$ cat src/rtl/shiftreg_pkg.sv
// Shared constants, state encoding and helpers for the shift-register sequencer.
package shiftreg_pkg;

  // Default frame geometry.
  localparam int unsigned DefSizeSrStat = 88;
  localparam int unsigned DefSizeSrDyn  = 16;
  localparam int unsigned DefGapCycles  = 2;

  // Width of the bit counter; covers phases of up to 128 bits and the gap count.
  localparam int unsigned BitCntW = 7;

  typedef enum logic [2:0] {
    StIdle = 3'd0,
    StLoad = 3'd1,
    StStat = 3'd2,
    StGap  = 3'd3,
    StDyn  = 3'd4,
    StFin  = 3'd5
  } state_e;

  // Index width needed to address an n-bit shadow word (at least 1 bit).
  function automatic int unsigned idx_w(input int unsigned n);
    return (n > 1) ? $clog2(n) : 1;
  endfunction

endpackage

$ cat src/rtl/shiftreg_sequencer_if.sv
// Request/response bundle between a frame requester and the sequencer.
interface shiftreg_sequencer_if #(
  parameter int unsigned SIZESRSTAT = shiftreg_pkg::DefSizeSrStat,
  parameter int unsigned SIZESRDYN  = shiftreg_pkg::DefSizeSrDyn
);
  import shiftreg_pkg::*;

  // Requester side
  logic                  START;
  logic                  ABORT;
  logic [SIZESRSTAT-1:0] STAT_WORD;
  logic [SIZESRDYN-1:0]  DYN_WORD;

  // Sequencer side
  logic                  SELSTAT;
  logic                  SELDYN;
  logic                  SDATA;
  logic [BitCntW-1:0]    BIT_CNT;
  logic                  BUSY;
  logic                  DONE;

  modport master (
    output START,
    output ABORT,
    output STAT_WORD,
    output DYN_WORD,
    input  SELSTAT,
    input  SELDYN,
    input  SDATA,
    input  BIT_CNT,
    input  BUSY,
    input  DONE
  );

  modport slave (
    input  START,
    input  ABORT,
    input  STAT_WORD,
    input  DYN_WORD,
    output SELSTAT,
    output SELDYN,
    output SDATA,
    output BIT_CNT,
    output BUSY,
    output DONE
  );

endinterface

$ cat src/rtl/shiftreg_sequencer_phase_counter.sv
// Phase counter: clears on load, counts up while enabled, flags the terminal value.
module phase_counter #(
  parameter int unsigned Width = 7
) (
  input  logic             i_clk,
  input  logic             i_rst_n,
  input  logic             i_load,
  input  logic             i_en,
  input  logic [Width-1:0] i_last,
  output logic [Width-1:0] o_cnt,
  output logic             o_tc
);

  logic [Width-1:0] r_cnt_q;
  logic [Width-1:0] w_cnt_d;

  // Next count: load wins over enable so every phase starts from zero.
  always_comb begin
    w_cnt_d = r_cnt_q;
    if (i_load) begin
      w_cnt_d = '0;
    end else if (i_en) begin
      w_cnt_d = r_cnt_q + Width'(1);
    end
  end

  // Count register.
  always_ff @(posedge i_clk or negedge i_rst_n) begin
    if (!i_rst_n) begin
      r_cnt_q <= '0;
    end else begin
      r_cnt_q <= w_cnt_d;
    end
  end

  assign o_cnt = r_cnt_q;
  assign o_tc  = (r_cnt_q == i_last);

endmodule

$ cat src/rtl/shiftreg_sequencer.sv
// Frame sequencer: serialises a static word then a dynamic word, MSB first,
// with a programmable idle gap between the two phases. All outputs are
// registered one cycle behind the state register.
module shiftreg_sequencer
  import shiftreg_pkg::*;
#(
  parameter int unsigned SIZESRSTAT = DefSizeSrStat,
  parameter int unsigned SIZESRDYN  = DefSizeSrDyn,
  parameter int unsigned GAP_CYCLES = DefGapCycles
) (
  input logic                 CLK,
  input logic                 RST_N,
  shiftreg_sequencer_if.slave bus
);

  localparam int unsigned StatIdxW = idx_w(SIZESRSTAT);
  localparam int unsigned DynIdxW  = idx_w(SIZESRDYN);

  // Terminal counts per counted state.
  localparam logic [BitCntW-1:0] LastStat = BitCntW'(SIZESRSTAT - 1);
  localparam logic [BitCntW-1:0] LastDyn  = BitCntW'(SIZESRDYN - 1);
  localparam logic [BitCntW-1:0] LastGap  = BitCntW'((GAP_CYCLES > 0) ? GAP_CYCLES - 1 : 0);

  state_e r_state_q;
  state_e w_state_d;

  logic [SIZESRSTAT-1:0] r_stat_q;
  logic [SIZESRDYN-1:0]  r_dyn_q;

  logic               w_accept;
  logic               w_abort;
  logic               w_cnt_load;
  logic               w_cnt_en;
  logic [BitCntW-1:0] w_cnt;
  logic [BitCntW-1:0] w_last;
  logic               w_tc;

  logic [StatIdxW-1:0] w_stat_idx;
  logic [DynIdxW-1:0]  w_dyn_idx;
  logic                w_sdata;
  logic [BitCntW-1:0]  w_bit_cnt;

  logic               r_selstat_q;
  logic               r_seldyn_q;
  logic               r_sdata_q;
  logic [BitCntW-1:0] r_bit_cnt_q;
  logic               r_busy_q;
  logic               r_done_q;

  // ABORT beats START in IDLE; outside IDLE START is simply not looked at.
  assign w_accept = (r_state_q == StIdle) && bus.START && !bus.ABORT;
  assign w_abort  = (r_state_q != StIdle) && bus.ABORT;

  // Next-state logic and per-state terminal count selection.
  always_comb begin
    w_state_d = r_state_q;
    w_last    = '0;
    unique case (r_state_q)
      StIdle: begin
        if (w_accept) begin
          w_state_d = StLoad;
        end
      end
      StLoad: begin
        w_state_d = StStat;
      end
      StStat: begin
        w_last = LastStat;
        if (w_tc) begin
          w_state_d = (GAP_CYCLES == 0) ? StDyn : StGap;
        end
      end
      StGap: begin
        w_last = LastGap;
        if (w_tc) begin
          w_state_d = StDyn;
        end
      end
      StDyn: begin
        w_last = LastDyn;
        if (w_tc) begin
          w_state_d = StFin;
        end
      end
      StFin: begin
        w_state_d = StIdle;
      end
      default: begin
        w_state_d = StIdle;
      end
    endcase
    if (w_abort) begin
      w_state_d = StIdle;
    end
  end

  // State register.
  always_ff @(posedge CLK or negedge RST_N) begin
    if (!RST_N) begin
      r_state_q <= StIdle;
    end else begin
      r_state_q <= w_state_d;
    end
  end

  // Shadow words are only written on an accepted START, so they hold while busy.
  always_ff @(posedge CLK or negedge RST_N) begin
    if (!RST_N) begin
      r_stat_q <= '0;
      r_dyn_q  <= '0;
    end else if (w_accept) begin
      r_stat_q <= bus.STAT_WORD;
      r_dyn_q  <= bus.DYN_WORD;
    end
  end

  // Counter restarts on every state change and only runs in counted states.
  assign w_cnt_load = (w_state_d != r_state_q);
  assign w_cnt_en   = (r_state_q == StStat) || (r_state_q == StGap) || (r_state_q == StDyn);

  phase_counter #(
    .Width (BitCntW)
  ) u_phase_counter (
    .i_clk   (CLK),
    .i_rst_n (RST_N),
    .i_load  (w_cnt_load),
    .i_en    (w_cnt_en),
    .i_last  (w_last),
    .o_cnt   (w_cnt),
    .o_tc    (w_tc)
  );

  // MSB-first bit selection.
  assign w_stat_idx = StatIdxW'(SIZESRSTAT - 1) - w_cnt[StatIdxW-1:0];
  assign w_dyn_idx  = DynIdxW'(SIZESRDYN - 1) - w_cnt[DynIdxW-1:0];

  // Serial data and bit index are only meaningful in the shift phases.
  always_comb begin
    w_sdata   = 1'b0;
    w_bit_cnt = '0;
    unique case (r_state_q)
      StStat: begin
        w_sdata   = r_stat_q[w_stat_idx];
        w_bit_cnt = w_cnt;
      end
      StDyn: begin
        w_sdata   = r_dyn_q[w_dyn_idx];
        w_bit_cnt = w_cnt;
      end
      default: begin
        w_sdata   = 1'b0;
        w_bit_cnt = '0;
      end
    endcase
  end

  // Output registers; an abort clears them on the same edge the FSM returns to IDLE.
  always_ff @(posedge CLK or negedge RST_N) begin
    if (!RST_N) begin
      r_selstat_q <= 1'b0;
      r_seldyn_q  <= 1'b0;
      r_sdata_q   <= 1'b0;
      r_bit_cnt_q <= '0;
      r_busy_q    <= 1'b0;
      r_done_q    <= 1'b0;
    end else if (w_abort) begin
      r_selstat_q <= 1'b0;
      r_seldyn_q  <= 1'b0;
      r_sdata_q   <= 1'b0;
      r_bit_cnt_q <= '0;
      r_busy_q    <= 1'b0;
      r_done_q    <= 1'b0;
    end else begin
      r_selstat_q <= (r_state_q == StStat);
      r_seldyn_q  <= (r_state_q == StDyn);
      r_sdata_q   <= w_sdata;
      r_bit_cnt_q <= w_bit_cnt;
      r_busy_q    <= (r_state_q != StIdle);
      r_done_q    <= (r_state_q == StFin);
    end
  end

  assign bus.SELSTAT = r_selstat_q;
  assign bus.SELDYN  = r_seldyn_q;
  assign bus.SDATA   = r_sdata_q;
  assign bus.BIT_CNT = r_bit_cnt_q;
  assign bus.BUSY    = r_busy_q;
  assign bus.DONE    = r_done_q;

endmodule

$ cat src/flat_wrapper.sv
// flat-port wrapper written by rule: the top's interface ports become plain ports
module shiftreg_sequencer_flat import shiftreg_pkg::*;
#(
  parameter int unsigned SIZESRSTAT = DefSizeSrStat,
  parameter int unsigned SIZESRDYN  = DefSizeSrDyn,
  parameter int unsigned GAP_CYCLES = DefGapCycles
)
  (CLK, RST_N, bus_START, bus_ABORT, bus_STAT_WORD, bus_DYN_WORD, bus_SELSTAT, bus_SELDYN, bus_SDATA, bus_BIT_CNT, bus_BUSY, bus_DONE);
  shiftreg_sequencer_if #(.SIZESRSTAT(SIZESRSTAT), .SIZESRDYN(SIZESRDYN)) bus_i ();
  input logic CLK;
  input logic RST_N;
  input wire logic [$bits(bus_i.START)-1:0] bus_START;
  input wire logic [$bits(bus_i.ABORT)-1:0] bus_ABORT;
  input wire logic [$bits(bus_i.STAT_WORD)-1:0] bus_STAT_WORD;
  input wire logic [$bits(bus_i.DYN_WORD)-1:0] bus_DYN_WORD;
  output wire logic [$bits(bus_i.SELSTAT)-1:0] bus_SELSTAT;
  output wire logic [$bits(bus_i.SELDYN)-1:0] bus_SELDYN;
  output wire logic [$bits(bus_i.SDATA)-1:0] bus_SDATA;
  output wire logic [$bits(bus_i.BIT_CNT)-1:0] bus_BIT_CNT;
  output wire logic [$bits(bus_i.BUSY)-1:0] bus_BUSY;
  output wire logic [$bits(bus_i.DONE)-1:0] bus_DONE;
  assign bus_i.START = bus_START;
  assign bus_i.ABORT = bus_ABORT;
  assign bus_i.STAT_WORD = bus_STAT_WORD;
  assign bus_i.DYN_WORD = bus_DYN_WORD;
  assign bus_SELSTAT = bus_i.SELSTAT;
  assign bus_SELDYN = bus_i.SELDYN;
  assign bus_SDATA = bus_i.SDATA;
  assign bus_BIT_CNT = bus_i.BIT_CNT;
  assign bus_BUSY = bus_i.BUSY;
  assign bus_DONE = bus_i.DONE;
  shiftreg_sequencer #(.SIZESRSTAT(SIZESRSTAT), .SIZESRDYN(SIZESRDYN), .GAP_CYCLES(GAP_CYCLES)) u_core (.CLK(CLK), .RST_N(RST_N), .bus(bus_i));
endmodule
$ cat config.mk
export PLATFORM = ihp-sg13g2
export DESIGN_NAME = shiftreg_sequencer_flat
export DESIGN_NICKNAME = d
export VERILOG_FILES = /design/src/rtl/shiftreg_pkg.sv /design/src/rtl/shiftreg_sequencer_if.sv /design/src/rtl/shiftreg_sequencer_phase_counter.sv /design/src/rtl/shiftreg_sequencer.sv /design/src/flat_wrapper.sv
export SDC_FILE = /design/constraint.sdc
export NUM_CORES = 1
export LEC_CHECK = 0
export BUFFER_PORTS_ARGS = -buffer_cell sg13g2_buf_4
export CORE_MARGIN = 24
export CORE_UTILIZATION = 35
export DETAILED_ROUTE_END_ITERATION = 8
export GPL_TIMING_DRIVEN = 0
export SLEW_MARGIN = 30
export SYNTH_ARGS = -nofsm -noshare
export SYNTH_HDL_FRONTEND = slang
export SYNTH_SLANG_ARGS = --single-unit
$ cat constraint.sdc
create_clock -name CLK -period 1.8 [get_ports CLK]
set_clock_uncertainty 0.05 [all_clocks]
set_input_delay 0.18 -clock CLK [delete_from_list [all_inputs] [get_ports CLK]]
set_output_delay 0.18 -clock CLK [all_outputs]
set_load 0.05 [all_outputs]
$ cat ihp-sg13g2_excerpts/config.mk
# Excerpt of ihp-sg13g2/config.mk
# The design's config.mk overrides what is set with ?=.
export DONT_USE_CELLS += \
sg13g2_lgcp_1 \
sg13g2_sighold \
sg13g2_slgcp_1 \
sg13g2_dfrbp_2
export CORE_MARGIN ?= 17.5
export PLACE_DENSITY ?= 0.65
export MIN_ROUTING_LAYER    ?= Metal2
export MAX_ROUTING_LAYER    ?= Metal5
$ cat ihp-sg13g2_excerpts/tech.lef
# Excerpt of ihp-sg13g2/lef/sg13g2_tech.lef
LAYER Metal1
  TYPE ROUTING ;
  DIRECTION HORIZONTAL ;
  PITCH 0.42 ;
  WIDTH 0.16 ;
END Metal1
LAYER Metal2
  TYPE ROUTING ;
  DIRECTION VERTICAL ;
  PITCH 0.48 ;
  WIDTH 0.20 ;
END Metal2
LAYER Metal3
  TYPE ROUTING ;
  DIRECTION HORIZONTAL ;
  PITCH 0.42 ;
  WIDTH 0.20 ;
END Metal3
LAYER Metal4
  TYPE ROUTING ;
  DIRECTION VERTICAL ;
  PITCH 0.48 ;
  WIDTH 0.20 ;
END Metal4
LAYER Metal5
  TYPE ROUTING ;
  DIRECTION HORIZONTAL ;
  PITCH 0.42 ;
  WIDTH 0.20 ;
END Metal5
# Excerpt of ihp-sg13g2/lef/sg13g2_stdcell.lef
SITE CoreSite
  CLASS CORE ;
  SIZE 0.48 BY 3.78 ;
END CoreSite
$ cat ihp-sg13g2_excerpts/setRC.tcl
# Excerpt of ihp-sg13g2/setRC.tcl
# Resistance in kohm and capacitance in pF, per um of wire. Final timing uses extracted values instead.
set_layer_rc -layer Metal2 -resistance 2.53519E-03 -capacitance 1.69121E-04
set_layer_rc -layer Metal3 -resistance 1.54329E-03 -capacitance 1.82832E-04
set_layer_rc -layer Metal4 -resistance 6.31424E-04 -capacitance 1.66454E-04
set_layer_rc -layer Metal5 -resistance 6.84051E-04 -capacitance 8.57431E-05
set_wire_rc -signal -resistance 2.07259E-03 -capacitance 1.73072E-04
set_wire_rc -clock -resistance 2.48603E-03 -capacitance 1.44812E-04
$ cat ihp-sg13g2_excerpts/cells.lib
/* Excerpt of the cell library that the flow read, with its values unchanged. It holds, for a
   selection of cell families, the type with the most instances after synthesis (run 1). Some cells
   of the worst setup path after synthesis (run 1) are included. Some of that path's arcs have their
   delay table, in full. Where several tables fit an arc's edges, the slowest sets its delay; tables
   that set no delay on this path are left out. The other tables are samples, cut to their first
   index points. Everything else is left out. */
/* ihp-sg13g2/lib/sg13g2_stdcell_typ_1p20V_25C.lib */
library (sg13g2_stdcell_typ_1p20V_25C) {
  delay_model : table_lookup;
  capacitive_load_unit (1,pf);
  leakage_power_unit : "1pW";
  time_unit : "1ns";
  voltage_unit : "1V";
  nom_temperature : 25;
  nom_voltage : 1.2;
  operating_conditions (sg13g2_stdcell_typ_1p20V_25C) {
    process : 1;
    temperature : 25;
    voltage : 1.2;
  }
  lu_table_template (TIMING_DELAY_7x7ds1) {
    variable_1 : input_net_transition;
    variable_2 : total_output_net_capacitance;
  }
  power_lut_template (passive_POWER_7x1ds1) {
    variable_1 : input_transition_time;
  }
  cell (sg13g2_a221oi_1) {
    area : 14.5152;
    pin (Y) {
      direction : "output";
      function : "!((A1*A2)+(B1*B2)+C1)";
      max_capacitance : 0.3;
      timing () {
        related_pin : "A2";
        timing_sense : negative_unate;
        timing_type : combinational;
        when : "(A1 * !B1 * !B2 * !C1)";
        cell_fall (TIMING_DELAY_7x7ds1) {
          index_1 ("0.0186, 0.0966, 0.174, 0.3294, 0.6408, 1.263, 2.5074");
          index_2 ("0.001, 0.0234, 0.039, 0.0648, 0.108, 0.18, 0.3");
          values ( \
            "0.0552026, 0.155315, 0.220844, 0.327872, 0.505909, 0.801355, 1.29329", \
            "0.0883934, 0.192661, 0.25844, 0.365528, 0.543579, 0.839288, 1.33081", \
            "0.112074, 0.226075, 0.293782, 0.401708, 0.579876, 0.87565, 1.36818", \
            "0.147756, 0.282244, 0.356759, 0.470356, 0.651347, 0.947513, 1.43954", \
            "0.198737, 0.371859, 0.460826, 0.589753, 0.785599, 1.09101, 1.58485", \
            "0.266986, 0.505638, 0.619567, 0.780686, 1.01003, 1.34929, 1.86871", \
            "0.356952, 0.690319, 0.850505, 1.06355, 1.35743, 1.76887, 2.35952" \
          );
        }
      }
    }
    pin (A1) {
      direction : "input";
      capacitance : 0.00296655;
    }
    pin (A2) {
      direction : "input";
      capacitance : 0.00300247;
    }
    pin (B1) {
      direction : "input";
      capacitance : 0.00292453;
    }
    pin (B2) {
      direction : "input";
      capacitance : 0.00302059;
    }
    pin (C1) {
      direction : "input";
      capacitance : 0.0028559;
    }
  }
  cell (sg13g2_buf_4) {
    area : 14.5152;
    pin (X) {
      direction : "output";
      function : "A";
      max_capacitance : 1.2;
      timing () {
        related_pin : "A";
        timing_sense : positive_unate;
        timing_type : combinational;
        cell_rise (TIMING_DELAY_7x7ds1) {
          index_1 ("0.0186, 0.0966, 0.174, 0.3294, 0.6408, 1.263, 2.5074");
          index_2 ("0.001, 0.0936, 0.156, 0.2592, 0.432, 0.72, 1.2");
          values ( \
            "0.0708627, 0.146472, 0.190494, 0.262318, 0.382614, 0.582578, 0.915767", \
            "0.112562, 0.189354, 0.233147, 0.305124, 0.425221, 0.625319, 0.958699", \
            "0.142069, 0.221334, 0.264958, 0.336668, 0.456993, 0.657009, 0.989728", \
            "0.186016, 0.270647, 0.313167, 0.384914, 0.504516, 0.704125, 1.03711", \
            "0.250398, 0.343617, 0.387176, 0.458528, 0.576566, 0.774763, 1.10751", \
            "0.343592, 0.452729, 0.497676, 0.567669, 0.685707, 0.882699, 1.21466", \
            "0.476174, 0.609273, 0.659483, 0.731131, 0.84833, 1.04444, 1.3752" \
          );
        }
      }
    }
    pin (A) {
      direction : "input";
      capacitance : 0.00370215;
    }
  }
  cell (sg13g2_dfrbpq_1) {
    area : 48.9888;
    cell_leakage_power : 510.516;
    pin (Q) {
      direction : "output";
      function : "IQ";
      max_capacitance : 0.3;
    }
    pin (CLK) {
      direction : "input";
      capacitance : 0.00276968;
      internal_power () {
        rise_power (passive_POWER_7x1ds1) {
          index_1 ("0.0186, 0.0966");
          values ( \
            "0.0110468, 0.0106605" \
          );
        }
      }
    }
    pin (D) {
      direction : "input";
      capacitance : 0.00141962;
    }
    pin (RESET_B) {
      direction : "input";
      capacitance : 0.00508666;
    }
    ff (IQ,IQN) {
      clear : "RESET_B'";
      clocked_on : "CLK";
      next_state : "D";
    }
  }
  cell (sg13g2_mux2_1) {
    area : 18.144;
    cell_leakage_power : 246.339;
    pin (X) {
      direction : "output";
      function : "(!S*A0)+(S*A1)";
      max_capacitance : 0.3;
    }
    pin (A0) {
      direction : "input";
      capacitance : 0.00278055;
    }
    pin (A1) {
      direction : "input";
      capacitance : 0.00288461;
    }
    pin (S) {
      direction : "input";
      capacitance : 0.00505031;
    }
  }
  cell (sg13g2_nand2_1) {
    area : 7.2576;
    cell_leakage_power : 81.2456;
    pin (Y) {
      direction : "output";
      function : "!(A*B)";
      max_capacitance : 0.3;
    }
    pin (A) {
      direction : "input";
      capacitance : 0.00288593;
    }
    pin (B) {
      direction : "input";
      capacitance : 0.00297812;
    }
  }
  cell (sg13g2_nor2_1) {
    area : 7.2576;
    cell_leakage_power : 82.9235;
    pin (Y) {
      direction : "output";
      function : "!(A+B)";
      max_capacitance : 0.3;
    }
    pin (A) {
      direction : "input";
      capacitance : 0.00304068;
    }
    pin (B) {
      direction : "input";
      capacitance : 0.00291906;
    }
  }
  cell (sg13g2_nor3_1) {
    area : 9.072;
    pin (Y) {
      direction : "output";
      function : "!(A+B+C)";
      max_capacitance : 0.3;
      timing () {
        related_pin : "A";
        timing_sense : negative_unate;
        timing_type : combinational;
        cell_fall (TIMING_DELAY_7x7ds1) {
          index_1 ("0.0186, 0.0966, 0.174, 0.3294, 0.6408, 1.263, 2.5074");
          index_2 ("0.001, 0.0234, 0.039, 0.0648, 0.108, 0.18, 0.3");
          values ( \
            "0.0278029, 0.0786997, 0.112268, 0.167292, 0.258999, 0.411497, 0.665395", \
            "0.0590057, 0.125673, 0.161481, 0.217407, 0.309087, 0.461483, 0.715203", \
            "0.0774816, 0.161785, 0.203353, 0.263944, 0.358093, 0.510699, 0.764345", \
            "0.102843, 0.216692, 0.26917, 0.342482, 0.448096, 0.60715, 0.861856", \
            "0.136892, 0.296937, 0.368279, 0.46441, 0.595926, 0.780998, 1.05418", \
            "0.17963, 0.408639, 0.510187, 0.642554, 0.821055, 1.05737, 1.38524", \
            "0.229591, 0.550907, 0.699447, 0.892119, 1.14014, 1.46802, 1.89721" \
          );
        }
      }
    }
    pin (A) {
      direction : "input";
      capacitance : 0.00301098;
    }
    pin (B) {
      direction : "input";
      capacitance : 0.00302226;
    }
    pin (C) {
      direction : "input";
      capacitance : 0.00289876;
    }
  }
}
# Word level (Yosys, flattened, before mapping)
# Index checks and enable logic that the tools add are counted.
[totals]
reg_bits = 126
input_bits = 108
[op_classes]
add_sub_neg = 3
order_cmp = 2
n_eq_ne = 7
n_mux = 21
n_reduce_logical = 10
[ops]
columns = ["op", "count"]
rows = [
  ["2-to-1 mux 7 bit", 4],
  ["case mux 7 bit (3 select lines)", 1],
  ["2-to-1 mux 3 bit", 5],
  ["case mux 3 bit (5 select lines)", 1],
  ["less-than comparator 7 x 8 -> 1 bit (second input constant)", 1],
  ["adder 7 x 1 -> 7 bit (second input constant)", 1],
  ["binary-select mux 1 bit (select 7 bit)", 1],
  ["equality test 7 bit", 1],
  ["2-to-1 mux 1 bit", 7],
  ["subtractor 7 bit (first input constant)", 1],
  ["equality test 3 x 2 -> 1 bit (second input constant)", 2],
  ["equality test 3 bit (second input constant)", 2],
  ["less-than comparator 4 x 5 -> 1 bit (second input constant)", 1],
  ["binary-select mux 1 bit (select 4 bit)", 1],
  ["subtractor 4 bit (first input constant)", 1],
  ["equality test 3 x 1 -> 1 bit (second input constant)", 1],
  ["logical AND 1 bit", 3],
  ["zero test 3 bit", 1],
  ["inequality test 3 bit", 1],
  ["nonzero test 3 bit", 1],
  ["logical OR 1 bit", 2],
  ["case mux 1 bit (2 select lines)", 1],
  ["nonzero test 2 bit", 1],
  ["OR reduction 2 bit", 1],
  ["zero test 1 bit", 1],
]

# Logic depth before layout (Yosys ltp)
# Gate-level depths: netlist (run 1).
[logic_depth]
ltp_word = 8
ltp_mapped = 9
mapped_depth_nobuf = 6

# Modules after synthesis
# A second synthesis (run 1) with hierarchy kept.
[hier_totals]
hier_cells = 430
area_unflattened_um2 = 10936.9
[by_module_without_submodules]
columns = ["mod", "instances", "cells_per_inst", "area_each_um2", "seq_area_each_um2"]
rows = [
  ["shiftreg_sequencer", 1, 390, 10227.5, 5829.7],
  ["phase_counter", 1, 40, 709.4, 342.9],
]

# Worst setup path after synthesis (run 1)
# Ideal clock, no wire load.
[synth_timing]
path_type = "register -> register"
start = "register u_core.u_phase_counter.r_cnt_q[1] (netlist: u_core.u_phase_counter.o_cnt[1])"
end = "register u_core.r_sdata_q (netlist: u_core.bus.SDATA)"
arrival_time_ps = 1089
slack_ps = 536
path_stages_with_launch = 9
path_buffers = 3
synth_period_minus_slack_ps = 1264
path_cell_list = "dfrbpq_1 > buf_4 > buf_4 > buf_4 > mux4_1 > o21ai_1 > a221oi_1 > nor4_1 > nor3_1"
[synth_via]
elab_chain_len = 5
word_cells_on_any_way = 8
[synth_rtl]
columns = ["element", "line_no", "text"]
rows = [
  ["from (decl)", "shiftreg_sequencer_phase_counter.sv:14", "logic [Width-1:0] r_cnt_q;"],
  ["from (signal assigned)", "shiftreg_sequencer_phase_counter.sv:32", "r_cnt_q <= w_cnt_d;"],
  ["subtractor 7 bit / subtractor 4 bit (equally long branches)", "shiftreg_sequencer.sv:134, shiftreg_sequencer.sv:135", ""],
  ["binary-select mux 1 bit (select 7 bit) / binary-select mux 1 bit (select 4 bit) (equally long branches)", "shiftreg_sequencer.sv:143, shiftreg_sequencer.sv:147", ""],
  ["2-to-1 mux 1 bit (on tied branches)", "shiftreg_sequencer.sv:143, shiftreg_sequencer.sv:147", ""],
  ["case mux 1 bit (2 select lines) *", "shiftreg_sequencer.sv:141", "unique case (r_state_q)"],
  ["2-to-1 mux 1 bit *", "shiftreg_sequencer.sv:166", "end else if (w_abort) begin"],
  ["to (signal assigned)", "shiftreg_sequencer.sv:176", "r_sdata_q <= w_sdata;"],
  ["to (decl)", "shiftreg_sequencer.sv:45", "logic r_sdata_q;"],
]
# Every way passes the cells marked *; elsewhere a longest branch is shown, timed or not. The select of a mux whose other input is x is not followed.
# A chain may end at the register's enable or synchronous reset.

# Worst setup path after layout (run 1)
[layout_timing]
start = "register u_core.u_phase_counter.r_cnt_q[2] (netlist: u_core.u_phase_counter.o_cnt[2])"
end = "register u_core.r_sdata_q (netlist: u_core.bus.SDATA)"
# The elaborated chain is that of the path after synthesis.

# Cells and area after synthesis (run 1), for the excerpt's cell types
[synth_cells_by_type]
columns = ["cell", "count", "area_um2"]
rows = [
  ["dfrbpq_1", 126, 6172.6],
  ["mux2_1", 112, 2032.1],
  ["nor2_1", 20, 145.2],
  ["nand2_1", 15, 108.9],
  ["buf_4", 10, 145.2],
  ["nor3_1", 9, 81.6],
  ["a221oi_1", 3, 43.5],
  ["other types (23)", 138, 1986.7],
  ["total", 433, 10715.7],
]

# Slew, load and delay along the worst setup path after synthesis (run 1)
# Ideal clock, no wire load.
[synth_path_start]
path_type = "register -> register"
launch_clk_at_ns = 0.0000
[synth_path_arcs]
columns = ["cell", "pins", "edge_in_out", "in_slew_ns", "fanout", "output_load_pF", "cell_delay_ns", "out_arrival_ns"]
rows = [
  ["dfrbpq_1", "CLK to Q", "rise to rise", 0.0000, 1, 0.0039, 0.1557, 0.1557],
  ["buf_4", "A to X", "rise to rise", 0.0281, 8, 0.0334, 0.1025, 0.2581],
  ["buf_4", "A to X", "rise to rise", 0.0502, 10, 0.0498, 0.1278, 0.3860],
  ["buf_4", "A to X", "rise to rise", 0.0662, 10, 0.0478, 0.1349, 0.5209],
  ["mux4_1", "S0 to X", "rise to fall", 0.0647, 1, 0.0032, 0.2260, 0.7469],
  ["o21ai_1", "A2 to Y", "fall to rise", 0.0390, 1, 0.0030, 0.0808, 0.8277],
  ["a221oi_1", "A2 to Y", "rise to fall", 0.0702, 1, 0.0027, 0.0852, 0.9128],
  ["nor4_1", "D to Y", "fall to rise", 0.0696, 1, 0.0030, 0.1110, 1.0238],
  ["nor3_1", "A to Y", "rise to fall", 0.1176, 1, 0.0014, 0.0654, 1.0892],
]
[synth_capture]
arrival_time_ns = 1.0892
required_time_ns = 1.6251
slack_ns = 0.5359

==> results of run 1 <==
## power by group
part           switching, uW  internal, uW
clock                   1040          2630
combinational            782          1400
sequential               396          5420
total                   2210          9460
## cell families after synthesis
| logic type | count (synthesis) | synth area share [%] |
|---|---|---|
| AO/OA/AOI/OAI | 24 | 2.30 |
| XOR/XNOR | 9 | 1.22 |
| buffers and inverters | 41 | 3.89 |
| flip-flops | 126 | 57.6 |
| multiplexers | 134 | 26.8 |
| AND/OR/NAND/NOR | 99 | 8.20 |
## routing by layer
metal / global-route usage, % / vias to the layer above / share of wire (%)
Metal5: 0 / - / 0
Metal3: 11.1 / 79 / 44
Metal4: 0.510 / 0 / 3.2
Metal2: 17.7 / 2121 / 53
Metal1: - / 2336 / -
## sequential cells by signal, summed over array words and instances (netlist names)
signal,count
u_core.bus.BIT_CNT,7
u_core.bus.SELSTAT,1
u_core.bus.SDATA,1
u_core.bus.SELDYN,1
u_core.u_phase_counter.o_cnt,7
u_core.r_stat_q,88
u_core.bus.BUSY,1
u_core.bus.DONE,1
u_core.r_state_q,3
u_core.r_dyn_q,16
## layout make-up
class	instances	area, um2
Buffer	32	368
Timing Repair Buffer	271	3840
Clock inverter	2	10.9
Sequential cell	126	6170
Multi-Input combinational cell	266	4140
Clock buffer	49	1500
Inverter	8	43.5
Fill cell	1470	13600
## worst min-delay path, cell delays in order
cell and delay [ns]:
buf_4 0.06, nand2b_1 0.04, a22oi_1 0.07, buf_4 0.10
nor2_1 0.05
## repair_timing
action	4_1_cts	5_1_grt
setup buffers	1	2
endpoints found under the setup margin	44	16
hold buffers	105	0
resized for setup	14	7
pin swaps	1	2
hold endpoints to repair	105	0
## cell usage in the layout, fill, tap and decap left out, types with 15 or more instances in the layout
cell and instances:
dlygate4sd3_1 105, buf_1 45, buf_2 17, nand2_1 15, dfrbpq_1 126, mux4_1 22, buf_16 16, nor2_1 20
buf_8 37, buf_4 132, mux2_1 112
## path summary, 6_finish.rpt
path	slack, ns	cells after the start	end	start
max in group asynchronous	0.76	5	u_core.r_stat_q[41]	RST_N
max reg2reg	0.06	10	u_core.bus.SDATA	u_core.u_phase_counter.o_cnt[2]
max	0.06	10	u_core.bus.SDATA	u_core.u_phase_counter.o_cnt[2]
min in group asynchronous	0.34	3	u_core.r_stat_q[15]	RST_N
min reg2reg	0.26	1	u_core.r_stat_q[23]	u_core.r_stat_q[23]
min	0.14	5	u_core.u_phase_counter.o_cnt[6]	bus_START
## metrics by stage
step                      utilization, %  hold slack (ns)  cells  power (uW)  TNS (ns)
after global placement              41.8            0.258    551        7760         0
after floorplan                        -            0.227    433        7190         0
final                               54.1            0.142    754       11700         0
after global routing                54.1            0.124    754       12100   -0.0597
after CTS                           53.9            0.118    752       11700   -0.0524
after detailed placement            42.9            0.259    596        7870     -8.01
==> metrics.md, run 1 <==
| Metric | Value |
|---|---|
| Outcome | complete, but fails checks |
| Failing checks | fanout limit |
| Syn Nets | about 540 |
| RSZ-0062 raised after global routing | yes |
| Routed length on Metal2 | approximately 14000 um |
| Metal4 WL | about 840 um |
| Port Buffers | approximately 120 |
| Final HPWL DP | approximately 19000 um |
| Achievable Freq | ~0.58 GHz |
| Synth top area cells | dfrbpq_1 (58%), mux2_1 (19%), mux4_1 (7.8%) |
| Crit. End Element | flip-flop |
| Sequential-to-total area share from yosys stat | between 50 and 60% |
| Final Hold Fails | 0 |
| Vias in the first global route | between 5k and 6k |
| Post-Syn Area | around 0.011 mm2 |
| Distinct cell type count after synthesis | 30 |
| Worst vdd ir | between 40 and 50 mV |
| CP most frequent cell | buf_4 |
| Least-Margin Pin Slew | 0.434 ns |
| Final Instance Area | 0.0161 mm2 |
| Area grow syn2layout | 50.0% |
| Count of nets after finishing | 862 |
| Overflow after GRT | 0 |
| CP startpoint kind | flip-flop |
| Post-synth top cells | dfrbpq_1 (126), mux2_1 (112), mux4_1 (22) |
| Via/cell ratio | roughly 6 |
| Worst EP required | roughly 2 ns |
| CP Buf/Inv Count | 5 |
| ANT nets after route | 0 |
| CTS tree | done |
| Largest net degree at the start of global routing | 17 |
| Tightest Hold Check Type | in -> reg |
| Slowest cell delay on critical path | about 0.26 ns |
| Total CTS buffers | 49 |
| Warnings, synthesis | 1 |
| Gp weighted congestion | approximately 0.54 |
| Die W | 223 um |
| Family with the most delay on the worst path | buffers and inverters |
| Boundary pin count | between 100 and 150 |
| Core Area | around 0.030 mm2 |
| Max-fanout violation count | 1 |
| Yosys reg bits | 126 |
| Initial core utilization | 36.1% |
| Total leakage power | 1.03 uW |
| Row count | 45 |
| Final setup vio count | 0 |
| Tap cells | 0 |
| First-pass GRT wire length | roughly 39000 um |
| Mean Syn Cell Area | ~25 um2 |
| Post-Synthesis Cells | between 400 and 500 |
| Root Buffer | buf_8 |
| Cell Pwr Density | 726 mW/mm2 |
| Pre-CTS setup slack | -0.481 ns |
| Routed vias | 4536 |
| Yosys top cell area share | 57.6% |
| Initial antenna violation count | 0 |
| Synth area leader | dfrbpq_1 |
| Clk sink count | between 100 and 150 |
| WL/cell | approximately 34 um |
| Arrival time worst endpoint | 1.93 ns |
| Final min period | between 1.5 and 2 ns |
| Clock-pin slew on the worst setup and hold paths | about 0.03 ns |
| Final Max Tran Viols | 0 |
| Critical path class | reg -> reg |
| Placed inst area | between 0.01 and 0.015 mm2 |
| DR iter-0 viols | between 200 and 300 |
| Max Buffers Root-to-Sink | 3 |
| TritonRoute pass-1 iters | 4 |
| N_diodes | 0 |
| Synth Flop Type | dfrbpq_1 |
| Gr usage total | just over 7% |
| Worst slew margin | ~83% |
| Metal3 wire len | 11300 um |
| Critical Path Fanout Max | 8 |
| Tcrit/Tclk final | between 90% and 100% |
| H-tree depth | 5 |
| Post-route DRC | 0 |
| CP cell instances | buf_2 -> buf_8 -> buf_4 -> buf_4 -> buf_4 -> mux4_1 -> o21ai_1 -> a221oi_1 -> nor4_1 -> nor3_1 |
| Final WS setup | 0.0618 ns |
| Layout cell share with drive strength beyond 1 | between 20% and 30% |
| Max-Cap Viols | 0 |
| Most common cell in the netlist | dfrbpq_1 |
| Die height | between 200 and 250 um |
| Die Area | slightly below 0.05 mm2 |
| Worst path slowest cell | mux4_1 |
| Worst-skew pair later-pin latency | 0.37 ns |
| Total Wirelength | between 20000 and 30000 um |
(Power assumes the default switching activity.)
==> run 2: changes to the inputs <==
- CORE_MARGIN: 24 -> not set
- SKIP_LAST_GASP: not set -> 1
==> run 2 against run 1 <==
  * The run still ends with fanout limit unresolved
  * Clock power hardly changed
  * Critical endpoint unchanged
  * Wire length is 3.8% lower
  * Utilization is 0.25 points higher
  * Largest cell class unchanged
  * Combinational power hardly changed
  * Sequential cell count stayed put
  * Worst setup slack better by 0.045 ns
  * First-iteration DRC count is 14% lower
  * Maximum frequency is 2.7% higher
  * Count of clock-buffer cells in the layout stayed put
==> metrics.md, run 2 (synthesized netlist as in run 1, its figures left out) <==
| Metric | Value |
|---|---|
| Final HPWL DP | between 15000 and 20000 um |
| N_diodes | 0 |
| Final Max Tran Viols | 0 |
| CP startpoint kind | flip-flop |
| CTS tree | done |
| Routed vias | ~4.4k |
| DR iter-0 viols | 217 |
| Max-Cap Viols | 0 |
| ANT nets after route | 0 |
| Pre-CTS setup slack | -0.486 ns |
| Worst vdd ir | 17.0 mV |
| Die height | 210 um |
| Max Buffers Root-to-Sink | 3 |
| Worst-skew pair later-pin latency | ~0.37 ns |
| Filler cell count in the final layout | ~1.5k |
| Placed cell count | about 600 |
| Total Wirelength | 24800 um |
| Root Buffer | buf_8 |
| Arrival time worst endpoint | ~1.9 ns |
| Tightest Hold Check Type | in -> reg |
| Commonest cells after routing, fill and taps aside | buf_4 (129), dfrbpq_1 (126), mux2_1 (112) |
| Tcrit/Tclk final | between 90 and 100% |
| Fin cells | around 750 |
| Outcome | complete, but fails checks |
| Total leakage power | 1.01 uW |
| Worst slew margin | 85.3% |
| Max reg flops | between 80 and 90 |
| Row count | between 40 and 50 |
| Clock-pin slew on the worst setup and hold paths | 0.02 ns |
| Port Buffers | approximately 120 |
| Worst EP required | around 2 ns |
| H-tree depth | 5 |
| TritonRoute pass-1 iters | 4 |
| Critical Path Fanout Max | 8 |
| Core Area | 0.0296 mm2 |
| Count of nets after finishing | 861 |
| Post-route DRC | 0 |
| Vias in the first global route | around 5k |
| Final WS setup | ~0.11 ns |
| Placed inst area | between 0.01 and 0.015 mm2 |
| Achievable Freq | approximately 0.59 GHz |
| Area grow syn2layout | 50.3% |
| Final Hold Fails | 0 |
| Least-Margin Pin Slew | about 0.37 ns |
| Failing checks | fanout limit |
| Overflow after GRT | 0 |
| Final min period | 1.69 ns |
| Boundary pin count | 120 |
| Final Instance Area | ~0.016 mm2 |
| Max-fanout violation count | 1 |
| Crit. End Element | flip-flop |
| Die W | about 210 um |
| Tap cells | 0 |
| Layout cell share with drive strength beyond 1 | a little over a quarter |
| Via/cell ratio | about 5.9 |
| Total CTS buffers | between 40 and 50 |
| Initial antenna violation count | 0 |
| First-pass GRT wire length | around 38000 um |
| Most flops, register | u_core.r_stat_q |
| Largest net degree at the start of global routing | 17 |
| Gr usage total | 7.67% |
| Final setup vio count | 0 |
| Cell Pwr Density | between 700 and 800 mW/mm2 |
| Critical path class | reg -> reg |
| RSZ-0062 raised after global routing | no |
| Initial core utilization | between 30% and 40% |
| Most common cell after layout, fill and taps aside | buf_4 |
| Die Area | 0.0441 mm2 |
| Hold slack final | roughly 0.15 ns |
| WL/cell | ~33 um |
| Largest regs | u_core.r_stat_q (88), u_core.r_dyn_q (16) |
| Gp weighted congestion | between 0.5 and 0.6 |
| Clk sink count | roughly 130 |
| Setup slack, reg-to-reg | roughly 0.11 ns |
==> run 2: worst max-delay path: stages, from the launching register on <==
cell and delay, ns:
dfrbpq_1 0.17, buf_4 0.12, buf_8 0.10, buf_8 0.09, buf_4 0.12, buf_8 0.11, mux4_1 0.23, o21ai_1 0.18
a221oi_1 0.14, nor4_2 0.15, nor3_2 0.09
==> run 2: path summary, 6_finish.rpt <==
| kind | startpoint | end | depth (start not counted) |
|---|---|---|---|
| setup / recovery | u_core.u_phase_counter.o_cnt[1] | u_core.bus.SDATA | 10 |
| hold / removal | bus_START | u_core.u_phase_counter.o_cnt[1] | 5 |
| setup reg to reg | u_core.u_phase_counter.o_cnt[1] | u_core.bus.SDATA | 10 |
| hold reg to reg | u_core.r_stat_q[30] | u_core.r_stat_q[30] | 1 |
| max in group asynchronous | RST_N | u_core.r_stat_q[84] | 5 |
| min in group asynchronous | RST_N | u_core.r_stat_q[61] | 2 |
==> run 2: power by group <==
part	switching [uW]	internal (uW)	total (uW)
clock network	1050	2630	3680
logic	781	1410	2200
registers	402	5420	5820
total	2230	9470	11700
==> run 2: per-stage QoR <==
step           utilization, %  total power (uW)  setup TNS [ns]
2_1_floorplan               -              7190               0
3_3_place_gp             41.9              7770               0
3_5_place_dp             43.1              7880           -9.06
4_1_cts                  54.2             11800         -0.0664
5_1_grt                  54.3             12200               0
6_report                 54.3             11700               0
==> run 2: area by class of cell <==
class	instances	area, um2	share of cell area, %
plain buffers	32	386	2.40
clock buffers	49	1500	9.34
clock inverters	2	10.9	0.0676
inverters	8	43.5	0.270
multi-input cells	266	4140	25.7
flip-flops and latches	126	6170	38.3
repair buffers	270	3840	23.9
==> run 2: what timing repair did <==
| item | in CTS | in global routing |
|---|---|---|
| pin swaps | 3 | 3 |
| setup buffers | 1 | 0 |
| setup endpoints to repair | 45 | 14 |
| hold endpoints to repair | 105 | 0 |
| gates cloned | 0 | 0 |
| resized for setup | 19 | 8 |
| hold buffers | 105 | 0 |
==> run 2: metal layers <==
metal	part of all wire, %	routed length, um	vias up	track usage [%]
Metal1	-	-	2333	-
Metal2	56	13800	2046	19.5
Metal3	44	10800	46	12.0
Metal4	0.89	220	0	0
Metal5	0	0	-	0
